--- src/rtl/dot_seq_pkg.sv ---
// rtl/dot_seq_pkg.sv - shared states, DSP OPMODE codes and operand widths for dot_seq
package dot_seq_pkg;

    typedef enum logic [1:0] {
        ST_IDLE  = 2'd0,
        ST_RUN   = 2'd1,
        ST_DRAIN = 2'd2,
        ST_DONE  = 2'd3
    } state_e;

    localparam logic [7:0] OPM_IDLE  = 8'h00;
    localparam logic [7:0] OPM_FIRST = 8'h01;
    localparam logic [7:0] OPM_ACC   = 8'h09;

    localparam int OPND_W = 18;
    localparam int PROD_W = 36;
    localparam int ACC_W  = 48;

    // Tag {valid, first} -> OPMODE at the post-adder; upper nibble always zero.
    function automatic logic [7:0] opmode_of(input logic valid, input logic first);
        if (!valid) begin
            return OPM_IDLE;
        end
        return first ? OPM_FIRST : OPM_ACC;
    endfunction

endpackage

--- src/rtl/dot_seq_tagpipe.sv ---
// rtl/dot_seq_tagpipe.sv - fixed-depth shift register carrying {valid, first} tags beside the DSP pipe
module dot_seq_tagpipe #(
    parameter int DEPTH = 2,
    parameter int WIDTH = 2
) (
    input  logic             clk,
    input  logic             rst,
    input  logic [WIDTH-1:0] tag_in,
    output logic [WIDTH-1:0] tag_out
);

    logic [DEPTH-1:0][WIDTH-1:0] pipe_q;
    logic [DEPTH-1:0][WIDTH-1:0] pipe_d;

    always_comb begin
        pipe_d    = pipe_q;
        pipe_d[0] = tag_in;
        for (int i = 1; i < DEPTH; i++) begin
            pipe_d[i] = pipe_q[i-1];
        end
    end

    always_ff @(posedge clk) begin
        if (rst) begin
            pipe_q <= '0;
        end else begin
            pipe_q <= pipe_d;
        end
    end

    assign tag_out = pipe_q[DEPTH-1];

endmodule

--- src/rtl/dot_seq.sv ---
// rtl/dot_seq.sv - dot-product operand sequencer driving an external DSP MAC slice; DOT_SEQ_OVF_EN enables R_OVF tracking
module dot_seq
    import dot_seq_pkg::*;
#(
    parameter int LEN_W   = 8,
    parameter int DSP_LAT = 3
) (
    input  logic              CLK,
    input  logic              RST,
    input  logic              START,
    input  logic [LEN_W-1:0]  LEN,
    output logic              BUSY,
    input  logic              S_VALID,
    output logic              S_READY,
    input  logic [17:0]       S_A,
    input  logic [17:0]       S_B,
    output logic              R_VALID,
    input  logic              R_READY,
    output logic [47:0]       R_DATA,
    output logic              R_OVF,
    output logic [17:0]       DSP_A,
    output logic [17:0]       DSP_B,
    output logic [7:0]        DSP_OPMODE,
    input  logic [47:0]       DSP_P,
    input  logic              DSP_CARRYOUT
);

    localparam int DRN_W = (DSP_LAT > 2) ? $clog2(DSP_LAT) : 1;

    state_e             state_q, state_d;
    logic [LEN_W-1:0]   cnt_q, cnt_d;
    logic [DRN_W-1:0]   drn_q, drn_d;
    logic               first_q, first_d;
    logic [ACC_W-1:0]   r_data_q, r_data_d;

    logic               accept;
    logic               start_job;
    logic [1:0]         tag_in;
    logic [1:0]         tag_out;

    assign accept    = (state_q == ST_RUN) && S_VALID;
    assign start_job = (state_q == ST_IDLE) && START;

    always_comb begin
        state_d  = state_q;
        cnt_d    = cnt_q;
        drn_d    = drn_q;
        first_d  = first_q;
        r_data_d = r_data_q;
        case (state_q)
            ST_IDLE: begin
                if (START) begin
                    if (LEN != '0) begin
                        state_d = ST_RUN;
                        cnt_d   = LEN;
                        first_d = 1'b1;
                    end else begin
                        state_d  = ST_DONE;
                        r_data_d = '0;
                    end
                end
            end
            ST_RUN: begin
                first_d = 1'b0;
                if (accept) begin
                    cnt_d = cnt_q - LEN_W'(1);
                    if (cnt_q == LEN_W'(1)) begin
                        state_d = ST_DRAIN;
                        drn_d   = DRN_W'(DSP_LAT - 1);
                    end
                end
            end
            ST_DRAIN: begin
                // Last term reaches P DSP_LAT cycles after its accept.
                if (drn_q == '0) begin
                    r_data_d = DSP_P;
                    state_d  = ST_DONE;
                end else begin
                    drn_d = drn_q - DRN_W'(1);
                end
            end
            ST_DONE: begin
                if (R_READY) begin
                    state_d = ST_IDLE;
                end
            end
            default: state_d = ST_IDLE;
        endcase
    end

    always_ff @(posedge CLK) begin
        if (RST) begin
            state_q  <= ST_IDLE;
            cnt_q    <= '0;
            drn_q    <= '0;
            first_q  <= 1'b0;
            r_data_q <= '0;
        end else begin
            state_q  <= state_d;
            cnt_q    <= cnt_d;
            drn_q    <= drn_d;
            first_q  <= first_d;
            r_data_q <= r_data_d;
        end
    end

    // Every RUN cycle, bubble or not, injects a tag so zero products still accumulate.
    assign tag_in = {state_q == ST_RUN, (state_q == ST_RUN) && first_q};

    dot_seq_tagpipe #(
        .DEPTH (DSP_LAT - 1),
        .WIDTH (2)
    ) u_tagpipe (
        .clk     (CLK),
        .rst     (RST),
        .tag_in  (tag_in),
        .tag_out (tag_out)
    );

    assign BUSY       = (state_q != ST_IDLE);
    assign S_READY    = (state_q == ST_RUN);
    assign R_VALID    = (state_q == ST_DONE);
    assign R_DATA     = r_data_q;
    assign DSP_A      = accept ? S_A : '0;
    assign DSP_B      = accept ? S_B : '0;
    assign DSP_OPMODE = opmode_of(tag_out[1], tag_out[0]);

`ifdef DOT_SEQ_OVF_EN
    logic ovf_q, ovf_d;
    logic p_live_q, p_live_d;

    // P holds a tagged term exactly one cycle after a valid tag left the pipe.
    always_comb begin
        p_live_d = tag_out[1];
        ovf_d    = ovf_q;
        if (start_job) begin
            ovf_d = 1'b0;
        end else if (((state_q == ST_RUN) || (state_q == ST_DRAIN)) && p_live_q && DSP_CARRYOUT) begin
            ovf_d = 1'b1;
        end
    end

    always_ff @(posedge CLK) begin
        if (RST) begin
            ovf_q    <= 1'b0;
            p_live_q <= 1'b0;
        end else begin
            ovf_q    <= ovf_d;
            p_live_q <= p_live_d;
        end
    end

    assign R_OVF = ovf_q;
`else
    logic unused_ovf_inputs;
    assign unused_ovf_inputs = DSP_CARRYOUT ^ start_job;
    assign R_OVF             = 1'b0;
`endif

endmodule
--- config.mk ---
export PLATFORM = ihp-sg13g2
export DESIGN_NAME = dot_seq
export DESIGN_NICKNAME = d
export VERILOG_FILES = /design/src/rtl/dot_seq_pkg.sv /design/src/rtl/dot_seq_tagpipe.sv /design/src/rtl/dot_seq.sv
export SDC_FILE = /design/constraint.sdc
export NUM_CORES = 1
export LEC_CHECK = 0
export BUFFER_PORTS_ARGS = -buffer_cell sg13g2_buf_2
export CORE_MARGIN = 20
export CORE_UTILIZATION = 47
export CTS_BUF_LIST = sg13g2_buf_2
export DETAILED_ROUTE_END_ITERATION = 6
export PLACE_DENSITY = 0.83
export SLEW_MARGIN = 5
export SYNTH_ARGS = -nofsm -noshare
export SYNTH_HDL_FRONTEND = slang
export SYNTH_SLANG_ARGS = --single-unit
--- constraint.sdc ---
create_clock -name CLK -period 1.34 [get_ports CLK]
set_input_delay 0.134 -clock CLK [delete_from_list [all_inputs] [get_ports CLK]]
set_output_delay 0.134 -clock CLK [all_outputs]
set_load 0.1 [all_outputs]
== Word level (Yosys, flattened, before mapping) ==
Cells that the tools add are included.

* Add/sub/neg operators: 2
* Equality and inequality tests: 12
* Multiplexer cells: 24
* Reductions and logical operators: 14

{| class="wikitable"
|+ Operators with widths
! cell !! count
|-
| $mux 48 || 3
|-
| $pmux 48 s2 || 1
|-
| $mux 18 || 2
|-
| $mux 8 || 3
|-
| $pmux 8 s2 || 1
|-
| $mux 2 || 7
|-
| $reduce_and 4->1 || 3
|-
| $eq 8x1->1 const B || 1
|-
| $mux 4 || 2
|-
| $ne 2x1->1 const B || 4
|-
| $ne 2x2->1 const B || 4
|-
| $pmux 2 s4 || 1
|-
| $reduce_bool 2->1 || 4
|-
| $reduce_bool 8->1 || 1
|-
| $sub 8x1->8 const B || 1
|-
| $reduce_and 5->1 || 1
|-
| $eq 2x2->1 const B || 2
|-
| $logic_not 2->1 || 2
|-
| $pmux 2 s2 || 1
|-
| $reduce_and 3->1 || 1
|-
| $eq 2x1->1 const B || 1
|-
| $logic_and 1x1->1 || 2
|-
| $mux 1 || 2
|-
| $pmux 1 s2 || 1
|-
| $sub 2x1->2 const B || 1
|}

* Register bits: 65
* Logic and storage cells: 59

== Longest topological paths before layout ==
Gate-level depths: netlist of the first run.

* Depth after elaboration: 4
* Mapped depth: 8
* Depth with buffers taken out: 6

== By module ==
A second synthesis of the first run with hierarchy kept.

* Cells, all modules: 332
* Area, all modules: 5,673.5 µm²

{| class="wikitable"
|+ By module, submodules not included
! module !! times used !! cells an instance !! area an instance (µm²) !! sequential area each (µm²)
|-
| dot_seq || 1 || 323 || 5,434.0 || 2,988.3
|-
| dot_seq_tagpipe || 1 || 9 || 239.5 || 196.0
|}

== Least setup slack after synthesis of the first run ==
Ideal clock, no wire load.

* Path kind: register to register
* From: reg state_q[1]
* To: reg drn_q[1]
* Library setup time: 0.140 ns
* Arrival: 1.171 ns
* Required time: 1.200 ns
* Setup slack: 0.029 ns
* Cell stages (with the launch flop): 7
* Buffers on the path: 2
* Period minus slack after synthesis: 1.311 ns
* Cells stage by stage: dfrbpq_1 > buf_8 > nand2b_1 > buf_4 > inv_1 > nand3_1 > a221oi_1

* Word-level cells in the longest chain between the ends: 4
* Elaborated cells between the ends (all ways): 9
* Classes of those cells: eq/ne: 5; mux: 1; reduce/logical: 3

{| class="wikitable"
|+ Ends and longest elaborated chain
! item !! line !! text
|-
| from (decl) || dot_seq.sv:30 || <nowiki>state_e state_q, state_d;</nowiki>
|-
| from (signal assigned) || dot_seq.sv:99 || <nowiki>state_q <= state_d;</nowiki>
|-
| $eq 2x1->1 (*) || - ||
|-
| named net S_READY || dot_seq.sv:14 || <nowiki>output logic S_READY,</nowiki>
|-
| $logic_and 1x1->1 || dot_seq.sv:41 || <nowiki>assign accept = (state_q == ST_RUN) && S_VALID;</nowiki>
|-
| $ne 2x1->1 (no source line) || - ||
|-
| $reduce_and 4->1 (no source line) || - ||
|-
| to (signal assigned) || dot_seq.sv:101 || <nowiki>drn_q <= drn_d;</nowiki>
|-
| to (decl) || dot_seq.sv:32 || <nowiki>logic [DRN_W-1:0] drn_q, drn_d;</nowiki>
|}

The timed path passes the listed nets; every way through them passes the cells marked *.
A chain may end at the register's enable or synchronous reset.

== Worst setup path after layout of the first run ==
* From: in LEN[0]
* To: reg r_data_q[3], in the netlist R_DATA[3]

* Word-level cells in the longest chain between the ends: 3

{| class="wikitable"
|+ Ends and longest elaborated chain
! item !! line !! text
|-
| from (decl) || dot_seq.sv:11 || <nowiki>input logic [LEN_W-1:0] LEN,</nowiki>
|-
| $reduce_bool 8->1 || dot_seq.sv:53 || <nowiki>if (LEN != '0) begin</nowiki>
|-
| $ne 2x2->1 (no source line) || - ||
|-
| $reduce_and 4->1 (no source line) || - ||
|-
| to (signal assigned) || dot_seq.sv:103 || <nowiki>r_data_q <= r_data_d;</nowiki>
|-
| to (decl) || dot_seq.sv:34 || <nowiki>logic [ACC_W-1:0] r_data_q, r_data_d;</nowiki>
|}

No other way between the ends.

==> impl_metrics.py, run 1 <==
metrics = {
    "routing": {
        "viasPerCell": 5.65,
        "drc": 0,
        "wl_metal2_mm": 9.67,
        "dr_total_vias": 3784,
        "drt_iter0_drc": 288,
        "first_pass_iters": 4,
        "ant_nets": 0,
        "top_layer_used": "Metal5",
        "metal3WireLength_mm": 8.41,
        "wl_metal4_mm": 1.63,
        "wirelength_mm": 19.8,
        "wl_per_cell_um": 29.5,
    },
    "global_route": {
        "grt_antenna_before_repair": 0,
        "grt_pass1_wl_mm": 25.4,
        "grt_max_degree": 17,
        "track_usage_pct": 10.5,
        "globalRouteOverflowTotal": 0,
        "grt_pass1_vias": 3413,
    },
    "die": {
        "die_h_um": 150,
        "dieArea_um2": 22500,
        "die_x_um": 150,
        "coreArea_um2": 11600,
        "num_io_pins": 194,
        "start_util_pct": 49.0,
        "tap_cells": 0,
        "rows": 28,
    },
    "cts": {
        "cts_tree": "built",
        "cts_buffers": 17,
        "cts_max_level": 4,
        "clk_path_buf_depth": 2,
        "clk_pin_slew_ns": 0.06,
        "cts_num_sinks": 65,
        "cts_root_buf": "buf_2",
        "clk_latency_ns": 0.32,
    },
    "placement": {
        "place_ws_ns": 0.0401,
        "port_buffers": 185,
        "place_congestion": 0.664,
        "post-dp-hpwl_mm": 14.2,
    },
    "synthesis": {
        "synth_cell_type_count": 28,
        "ys_seq_elements": 65,
        "synth_top_cell_area_share_pct": 56.2,
        "yosys_warnings": 1,
        "synthCells": 330,
        "avgSynthCellArea_um2": 17.2,
        "yosys-top-cells-area": "dfrbpq_1 (56%), a22oi_1 (10%), nor2_1 (7.3%)",
        "ys_seq_area_share_pct": 56.2,
        "yosysTopAreaCell": "dfrbpq_1",
        "synth_area_um2": 5670,
        "synth_ff_type": "dfrbpq_1",
    },
    "cells_and_area": {
        "most-common-layout-cells": "buf_2 (171), tiehi (65), dfrbpq_1 (64), nor2_1 (56), a22oi_1 (54)",
        "fin_nets": 755,
        "area_delta_synth_final_pct": 76.7,
        "antenna_cells": 0,
        "fill_cells": 362,
        "final_common_cell": "buf_2",
        "multi_input_area_um2": 2110,
        "register_area_um2": 3190,
        "drive_gt1_share_pct": 36.6,
    },
    "sta": {
        "setup_slack_ns": -0.0123,
        "worst_pin_slew_ns": 0.236,
        "slew_viol_final": 0,
        "fin_crit_ns": 1.35,
        "hold_violations": 0,
        "slew-limit-headroom_pct": 90.6,
        "finalSetupTns_ns": -0.0123,
        "setup_violations": 1,
        "fmax_mhz": 739,
        "drv_fanout": 1,
        "timing.hold.ws_ns": 0.0377,
        "clock_skew_ns": 0.0181,
        "period_share_pct": 101,
        "rsz0062_at_grt": "true",
    },
    "power": {
        "finalPower_mw": 4.79,
        "p_leak_nw": 217,
        "vdd_drop_max_v": 0.00710,
        "power.density_nw_per_um2": 477,
    },
    "setup_path": {
        "reg2regPathDepth": 7,
        "endpoint_kind": "flop",
        "path_max_fanout": 7,
        "critPathKind": "in -> reg",
        "startpoint": "LEN[0]",
        "required_ns": 1.54,
        "rr_startpoint": "state_q[1]",
        "arrival_ns": 1.55,
        "cp-start-kind": "input pin",
    },
    "run_status": {
        "status": "finished with violations",
        "violations": "fanout limit, setup timing",
    },
    "flow_run": {
        "maxCapViolations": 0,
    },
    "hold_path": {
        "hp-class": "in -> reg",
        "hold_depth": 3,
        "hp-start": "DSP_P[11]",
    },
}
power by group:
group | internal [mW] | switching, mW
combinational | 0.481 | 0.745
clock | 0.280 | 0.491
sequential | 2.74 | 0.0505
total | 3.50 | 1.29
area by class of cell:
| cell class | instances | area share [%] |
|---|---|---|
| Tie cell | 72 | 5.21 |
| Inverter | 10 | 0.543 |
| Clock buffer | 17 | 1.54 |
| Timing Repair Buffer | 271 | 39.1 |
| Multi-Input combinational cell | 220 | 21.0 |
| Sequential cell | 65 | 31.8 |
| Clock inverter | 15 | 0.814 |
logic make-up (layout without fill, tap and decap cells):
family	count (synthesis)	after routing	synth area share, %
AOI/OAI and AO/OA	78	78	14.4
xor gates and xnor gates	1	1	0.256
buffers and inverters	43	313	7.30
DFF	65	65	56.2
other	2	72	0.256
and+or+nand+nor	141	141	21.6
synth_stat cells, types with 2 or more instances:
cell type  count
a21oi_1        9
a221oi_1       2
a22oi_1       54
and2_1        41
buf_1         14
buf_2         10
buf_4          5
buf_8          4
dfrbpq_1      65
inv_1         10
nand2_1        4
nand2b_1       6
nand3_1        7
nand3b_1       3
nor2_1        57
nor2b_1        7
nor3_1         5
nor4_1         2
nor4_2         2
o21ai_1       12
or2_1          4
stage by stage:
stage | cells | cell area, µm² | utilization, %
global placement | 590 | 8800 | 76.0
floorplan | 400 | 6180 | -
global route | 670 | 10000 | 86.5
CTS | 642 | 9390 | 81.0
detailed placement | 590 | 8800 | 76.0
finish | 670 | 10000 | 86.5
registers in the layout, indices dropped and copies added (netlist names):
register,cells
R_DATA,48
cnt_q,8
first_q,1
u_tagpipe.tag_out,2
drn_q,2
u_tagpipe.pipe_d,2
state_q,2
repair_timing:
item	CTS	global route
pin swaps	8	25
setup buffers	12	1
endpoints found under the hold margin	8	30
hold buffers	8	30
resized for setup	41	23
cloned	0	0
setup endpoints to repair	37	53
per-layer routing:
layer   vias to the layer above  track usage [%]
Metal4                        3            0.460
Metal5                        -                0
Metal2                     1737             26.9
Metal1                     1777                -
Metal3                      267             16.0
worst max-delay path: stages:
cell and delay, ns:
dlygate4sd3_1 0.36, buf_2 0.09, nor4_2 0.16, a21oi_1 0.11, or3_1 0.16, buf_1 0.14
buf_1 0.15, a22oi_1 0.18, nor2_1 0.07
path summary, 6_finish.rpt:
check | slack, ns | to
setup / recovery | -0.01 | R_DATA[3]
hold / removal | 0.04 | R_DATA[11]
setup reg to reg | 0.02 | R_DATA[3]
hold reg to reg | 0.27 | u_tagpipe.tag_out[0]
(Power assumes the default switching activity.)
==> run 2, diff against run 1 <==
--- a/config.mk
+++ b/config.mk
@@ -5,12 +5,13 @@
 export SDC_FILE = /design/constraint.sdc
 export NUM_CORES = 1
 export LEC_CHECK = 0
+export ABC_CLOCK_PERIOD_IN_PS = 1340
 export BUFFER_PORTS_ARGS = -buffer_cell sg13g2_buf_2
 export CORE_MARGIN = 20
-export CORE_UTILIZATION = 47
-export CTS_BUF_LIST = sg13g2_buf_2
+export CORE_UTILIZATION = 46
+export CTS_BUF_LIST = sg13g2_buf_16
 export DETAILED_ROUTE_END_ITERATION = 6
-export PLACE_DENSITY = 0.83
+export PLACE_DENSITY = 0.82
 export SLEW_MARGIN = 5
 export SYNTH_ARGS = -nofsm -noshare
 export SYNTH_HDL_FRONTEND = slang
==> run 2 against run 1 <==
- the flow finishes with violations (fanout limit)
- first-iteration DRC count down 16%
- non-clock buffer count down 43
- sequential share of layout area up 0.83 points
- utilization down 3.2 points
- final area down 2.5%
- final cell count down 6.4%
- largest cell class is now flip-flops and latches
==> impl_metrics.py, run 2 (synthesis results as in run 1) <==
metrics = {
    "global_route": {
        "grt_pass1_wl_mm": 26.2,
        "grt_pass1_vias": 3468,
        "grt_antenna_before_repair": 0,
        "track_usage_pct": 10.7,
        "grt_use_metal2_pct": 27.2,
        "grtUsagemetal4_pct": 0.123,
        "globalRouteOverflowTotal": 0,
        "top_usage_layer": "Metal2",
        "grt_max_degree": 17,
        "grt_util_metal3_pct": 16.7,
    },
    "cts": {
        "cts_root_buf": "buf_16",
        "cts_max_level": 4,
        "clk_latency_ns": 0.21,
        "cts_tree": "built",
        "postCtsSetupBuffers": 0,
        "clk_pin_slew_ns": 0.02,
        "cts_buffers": 17,
        "clk_path_buf_depth": 2,
        "cts_num_sinks": 65,
    },
    "setup_path": {
        "required_ns": 1.21,
        "rr_startpoint": "state_q[1]",
        "worst_r2r_endpoint": "cnt_q[3]",
        "cp-start-kind": "flop",
        "endpoint_kind": "output port",
        "path_max_fanout": 8,
        "reg2regPathDepth": 7,
        "arrival_ns": 1.13,
        "r2r_slack_ns": 0.09,
        "critPathKind": "reg -> out",
    },
    "die": {
        "dieArea_um2": 22800,
        "tap_cells": 0,
        "start_util_pct": 48.3,
        "num_io_pins": 194,
        "rows": 28,
        "coreArea_um2": 11700,
        "die_x_um": 151,
        "die_h_um": 151,
    },
    "routing": {
        "drt_iter0_drc": 243,
        "dr_total_vias": 3413,
        "viasPerCell": 5.44,
        "drc": 0,
        "first_pass_iters": 4,
        "wirelength_mm": 18.1,
        "ant_nets": 0,
        "wl_per_cell_um": 28.8,
    },
    "cells_and_area": {
        "most-common-layout-cells": "buf_2 (157), tiehi (65), dfrbpq_1 (63), nor2_1 (56), a22oi_1 (54)",
        "stdcell_area_um2": 9780,
        "antenna_cells": 0,
        "drive_gt1_share_pct": 37.0,
        "final_common_cell": "buf_2",
        "area_delta_synth_final_pct": 72.4,
        "fin_nets": 712,
        "largest_reg_flops": 48,
    },
    "hold_path": {
        "hp-class": "in -> reg",
        "hp-start": "DSP_P[14]",
        "whs_endpoint": "R_DATA[14]",
        "hold_depth": 3,
    },
    "sta": {
        "drv_fanout": 1,
        "setup_slack_ns": 0.0721,
        "setup_violations": 0,
        "rsz0062_at_grt": "true",
        "slew_viol_final": 0,
        "clock_skew_ns": 0.00535,
        "worst_pin_slew_ns": 0.264,
        "hold_violations": 0,
        "period_share_pct": 94.6,
        "fin_crit_ns": 1.27,
        "fmax_mhz": 789,
        "slew-limit-headroom_pct": 89.5,
    },
    "power": {
        "power.density_nw_per_um2": 667,
        "vdd_drop_max_v": 0.0220,
        "p_leak_nw": 238,
        "p_sw_mw": 1.51,
        "p_seq_share_pct": 43.2,
        "clkPwrFrac_pct": 39.8,
        "p_int_mw": 5.01,
        "power_frac_comb_pct": 16.9,
        "switching_share_pct": 23.1,
    },
    "placement": {
        "dpl-instance-area_um2": 8850,
        "place_ws_ns": 0.0610,
        "place_congestion": 0.675,
        "port_buffers": 185,
        "post-dp-hpwl_mm": 13.9,
    },
    "run_status": {
        "status": "finished with violations",
        "violations": "fanout limit",
    },
    "flow_run": {
        "maxCapViolations": 0,
    },
}
## run 2: how the worst max path moves through the flow
| stage | from | endpoint |
|---|---|---|
| after floorplan | state_q[1] | drn_q[1] |
| after global placement | state_q[1] | DSP_A[8] |
| after detailed placement | state_q[1] | DSP_A[11] |
| after CTS | state_q[1] | DSP_B[14] |
| after global routing | state_q[1] | DSP_B[11] |
| final | state_q[1] | DSP_B[5] |
## run 2: stage by stage
stage / util, % / power, mW / setup TNS [ns] / cells / hold WS (ns)
floorplan: - / 3.51 / 0 / 400 / 0.197
finish: 83.3 / 6.52 / 0 / 627 / 0.123
CTS: 82.9 / 6.51 / 0 / 627 / 0.106
global placement: 75.4 / 3.87 / 0 / 595 / 0.250
detailed placement: 75.4 / 3.90 / 0 / 595 / 0.257
global route: 83.3 / 6.67 / -0.0813 / 627 / 0.117
## run 2: what timing repair did
item,in CTS,in global routing
gates resized for setup,8,19
hold buffers,0,0
endpoints found under the hold margin,0,0
pin swaps,0,0
setup endpoints to repair,29,35
## run 2: power by group through the flow
| stage | Clock (mW) | Sequential [mW] | Combinational, mW |
|---|---|---|---|
| floorplan | 0 | 2.98 | 0.522 |
| global placement | 0 | 2.83 | 1.05 |
| detailed placement | 0 | 2.83 | 1.07 |
| CTS | 2.61 | 2.82 | 1.08 |
| global route | 2.69 | 2.83 | 1.16 |
| finish | 2.60 | 2.82 | 1.10 |
## run 2: critical path, cell delays in order, from the launching register on
cell	delay, ns
dfrbpq_2	0.21
nand2b_2	0.13
nor2_2	0.09
buf_4	0.13
buf_2	0.11
and2_1	0.15
buf_16	0.11
## run 2: layout make-up
| class | instances | area, µm² |
|---|---|---|
| clock buffers | 17 | 771 |
| repair buffers | 228 | 3060 |
| multi-input cells | 220 | 2090 |
| tie cells | 72 | 523 |
| clock inverters | 15 | 81.6 |
| fillers | 402 | 1960 |
| flip-flops and latches | 65 | 3190 |
| inverters | 10 | 54.4 |
## run 2: layer usage
metal | vias up | share of wire, % | wire length (µm)
Metal1 | 1694 | - | -
Metal2 | 1604 | 52 | 9340
Metal3 | 115 | 45 | 8210
Metal4 | 0 | 2.8 | 506
Metal5 | - | 0 | 0
==> run 3, diff against run 2 <==
--- a/config.mk
+++ b/config.mk
@@ -5,10 +5,11 @@
 export SDC_FILE = /design/constraint.sdc
 export NUM_CORES = 1
 export LEC_CHECK = 0
+export ABC_AREA = 1
 export ABC_CLOCK_PERIOD_IN_PS = 1340
 export BUFFER_PORTS_ARGS = -buffer_cell sg13g2_buf_2
 export CORE_MARGIN = 20
-export CORE_UTILIZATION = 46
+export CORE_UTILIZATION = 47
 export CTS_BUF_LIST = sg13g2_buf_16
 export DETAILED_ROUTE_END_ITERATION = 6
 export PLACE_DENSITY = 0.82
@@ -16,3 +17,4 @@
 export SYNTH_ARGS = -nofsm -noshare
 export SYNTH_HDL_FRONTEND = slang
 export SYNTH_SLANG_ARGS = --single-unit
+export TNS_END_PERCENT = 20
==> run 3 against run 2 <==
- the run still ends with fanout limit unresolved
- utilization fell by 3.2 points
- final cell count is 11% higher
- count of clock-buffer cells in the layout stayed put
- largest power group unchanged
- global-route usage fell by 0.46 points
- via count is 5.9% higher
==> impl_metrics.py, run 3 <==
metrics = {
    "synthesis": {
        "synth_area_um2": 6070,
        "avgSynthCellArea_um2": 15.2,
        "synthCells": 400,
        "synth_ff_type": "dfrbpq_1",
        "synthTopCellsByCount": "nand2_1 (67), a21oi_1 (65), dfrbpq_1 (65)",
        "synth_top_cell_area_share_pct": 52.5,
        "yosysTopAreaCell": "dfrbpq_1",
        "ys_seq_area_share_pct": 52.5,
        "yosys-top-cells-area": "dfrbpq_1 (52%), a21oi_1 (9.7%), o21ai_1 (8.2%)",
        "ys_seq_elements": 65,
        "synth_most_common_cell": "nand2_1",
        "yosys_warnings": 1,
        "synth_cell_type_count": 24,
    },
    "cts": {
        "cts_max_level": 4,
        "clk_path_buf_depth": 2,
        "cts_num_sinks": 65,
        "cts_root_buf": "buf_16",
        "postCtsHoldBufs": 0,
        "cts_buffers": 17,
        "clk_pin_slew_ns": 0.02,
        "clk_latency_ns": 0.21,
        "cts_tree": "built",
    },
    "setup_path": {
        "required_ns": 1.21,
        "endpoint_kind": "output port",
        "critPathKind": "reg -> out",
        "path_max_fanout": 8,
        "startpoint": "state_q[0]",
        "r2r_slack_ns": 0.07,
        "reg2regPathDepth": 7,
        "max_stage_delay_ns": 0.21,
        "rr_startpoint": "drn_q[1]",
        "worst_r2r_endpoint": "R_DATA[31]",
        "arrival_ns": 1.15,
        "cpMaxStageDelayCell": "dfrbpq_1",
        "path_cells": "inv_2 > nor2_2 > nand2_2 > buf_4 > buf_2 > nor2b_1 > buf_8",
        "cp-start-kind": "flop",
    },
    "cells_and_area": {
        "antenna_cells": 0,
        "stdcell_area_um2": 9950,
        "most-common-layout-cells": "buf_2 (160), nand2_1 (67), tiehi (65), a21oi_1 (65), dfrbpq_1 (64)",
        "fill_cells": 507,
        "final_common_cell": "buf_2",
        "area_delta_synth_final_pct": 63.9,
        "fin_nets": 783,
        "drive_gt1_share_pct": 33.1,
        "largest_reg_flops": 48,
    },
    "sta": {
        "fmax_mhz": 779,
        "hold_violations": 0,
        "clock_skew_ns": 0.00599,
        "slew-limit-headroom_pct": 90.7,
        "drv_fanout": 1,
        "period_share_pct": 95.8,
        "slew_viol_final": 0,
        "rsz0062_at_grt": "true",
        "timing.hold.ws_ns": 0.104,
        "setup_violations": 0,
        "worst_pin_slew_ns": 0.234,
        "fin_crit_ns": 1.28,
    },
    "power": {
        "power.density_nw_per_um2": 743,
        "switching_share_pct": 28.3,
        "power_frac_comb_pct": 25.3,
        "p_leak_nw": 255,
        "p_sw_mw": 2.09,
        "finalPower_mw": 7.39,
        "p_seq_share_pct": 39.6,
        "clkPwrFrac_pct": 35.1,
        "vdd_drop_max_v": 0.00850,
        "p_int_mw": 5.30,
    },
    "global_route": {
        "globalRouteOverflowTotal": 0,
        "grt_pass1_vias": 3682,
        "grt_antenna_before_repair": 0,
        "grt_pass1_wl_mm": 26.7,
        "track_usage_pct": 10.3,
        "grt_max_degree": 17,
    },
    "placement": {
        "post-dp-hpwl_mm": 14.0,
        "port_buffers": 185,
        "place_congestion": 0.665,
        "dpl-instance-area_um2": 8900,
    },
    "routing": {
        "wl_per_cell_um": 25.6,
        "ant_nets": 0,
        "drc": 0,
        "drt_iter0_drc": 292,
        "wirelength_mm": 17.8,
        "dr_total_vias": 3616,
        "viasPerCell": 5.18,
        "first_pass_iters": 4,
    },
    "die": {
        "dieArea_um2": 23600,
        "rows": 29,
        "die_x_um": 154,
        "die_h_um": 154,
        "tap_cells": 0,
        "coreArea_um2": 12400,
        "start_util_pct": 48.9,
        "num_io_pins": 194,
    },
    "run_status": {
        "status": "finished with violations",
        "violations": "fanout limit",
    },
    "hold_path": {
        "hp-class": "in -> reg",
        "hp-start": "DSP_P[20]",
        "whs_endpoint": "R_DATA[20]",
        "hold_depth": 3,
    },
    "flow_run": {
        "maxCapViolations": 0,
    },
}
## run 3: cell count changes after synthesis, sizes merged, moves of 6 or more
cell   previous run  this run
nor2b             7        48
inv              10        16
and2             41         1
nand2             4        71
a21oi             9        66
nor2             57        21
a22oi            54         0
o21ai            12        55
## run 3: metal layers
metal,share of wire (%),up-vias,global-route usage [%],routed length [µm]
Metal1,-,1872,-,-
Metal2,51,1645,25.4,9060
Metal3,46,93,16.4,8260
Metal4,2.8,6,0.291,504
Metal5,0.050,-,0,9
## run 3: layout make-up
type / instances / area, µm² / share of cell area (%)
Inverter: 16 / 88.9 / 0.894
Clock inverter: 15 / 81.6 / 0.821
Multi-Input combinational cell: 282 / 2480 / 24.9
Timing Repair Buffer: 231 / 2820 / 28.4
Clock buffer: 17 / 771 / 7.75
Sequential cell: 65 / 3190 / 32.0
Tie cell: 72 / 523 / 5.25
## run 3: cells by family after synthesis
group / after synthesis / synth area share (%)
AO/OA/AOI/OAI: 121 / 18.2
flip-flops: 65 / 52.5
AND/OR/NAND/NOR: 157 / 21.4
other: 2 / 0.239
buffers and inverters: 51 / 6.76
XOR/XNOR: 4 / 0.957
## run 3: repair_timing
item	4_1_cts	5_1_grt
resized for setup	18	15
setup buffers	1	0
pin swaps	0	0
setup endpoints to repair	16	22
hold endpoints to repair	0	0
gates cloned	0	0
## run 3: power groups by stage
stage               clock network (mW)  registers (mW)  logic (mW)
finish                            2.60            2.93        1.87
global route                      2.70            2.94        1.98
floorplan                            0            3.24       0.943
CTS                               2.62            2.93        1.83
detailed placement                   0            2.94        1.78
global placement                     0            2.94        1.75
## run 3: critical path, delay by kind of cell (launching register included)
family | cells | cell delay [ns]
AND/OR/NAND/NOR | 3 | 0.29
buffers and inverters | 4 | 0.44
flip-flops | 1 | 0.21
## run 3: stage by stage
stage	util, %	setup WS [ns]	setup TNS (ns)	std cells
final	80.1	0.0568	0	698
after floorplan	-	-0.101	-3.02	470
after detailed placement	71.7	0.0886	0	665
after global routing	80.1	-0.00335	-0.00335	698
after CTS	79.5	0.00597	0	698
after global placement	71.7	0.174	0	665
## run 3: how the worst max path moves through the flow
stage | depth (start not counted) | slack (ns) | end
final | 7 | 0.06 | DSP_A[11]
after global routing | 6 | -0.003 | DSP_A[3]
after CTS | 4 | 0.006 | S_READY
after detailed placement | 7 | 0.09 | R_DATA[37]
after global placement | 7 | 0.17 | R_DATA[1]
after floorplan | 6 | -0.10 | DSP_A[10]
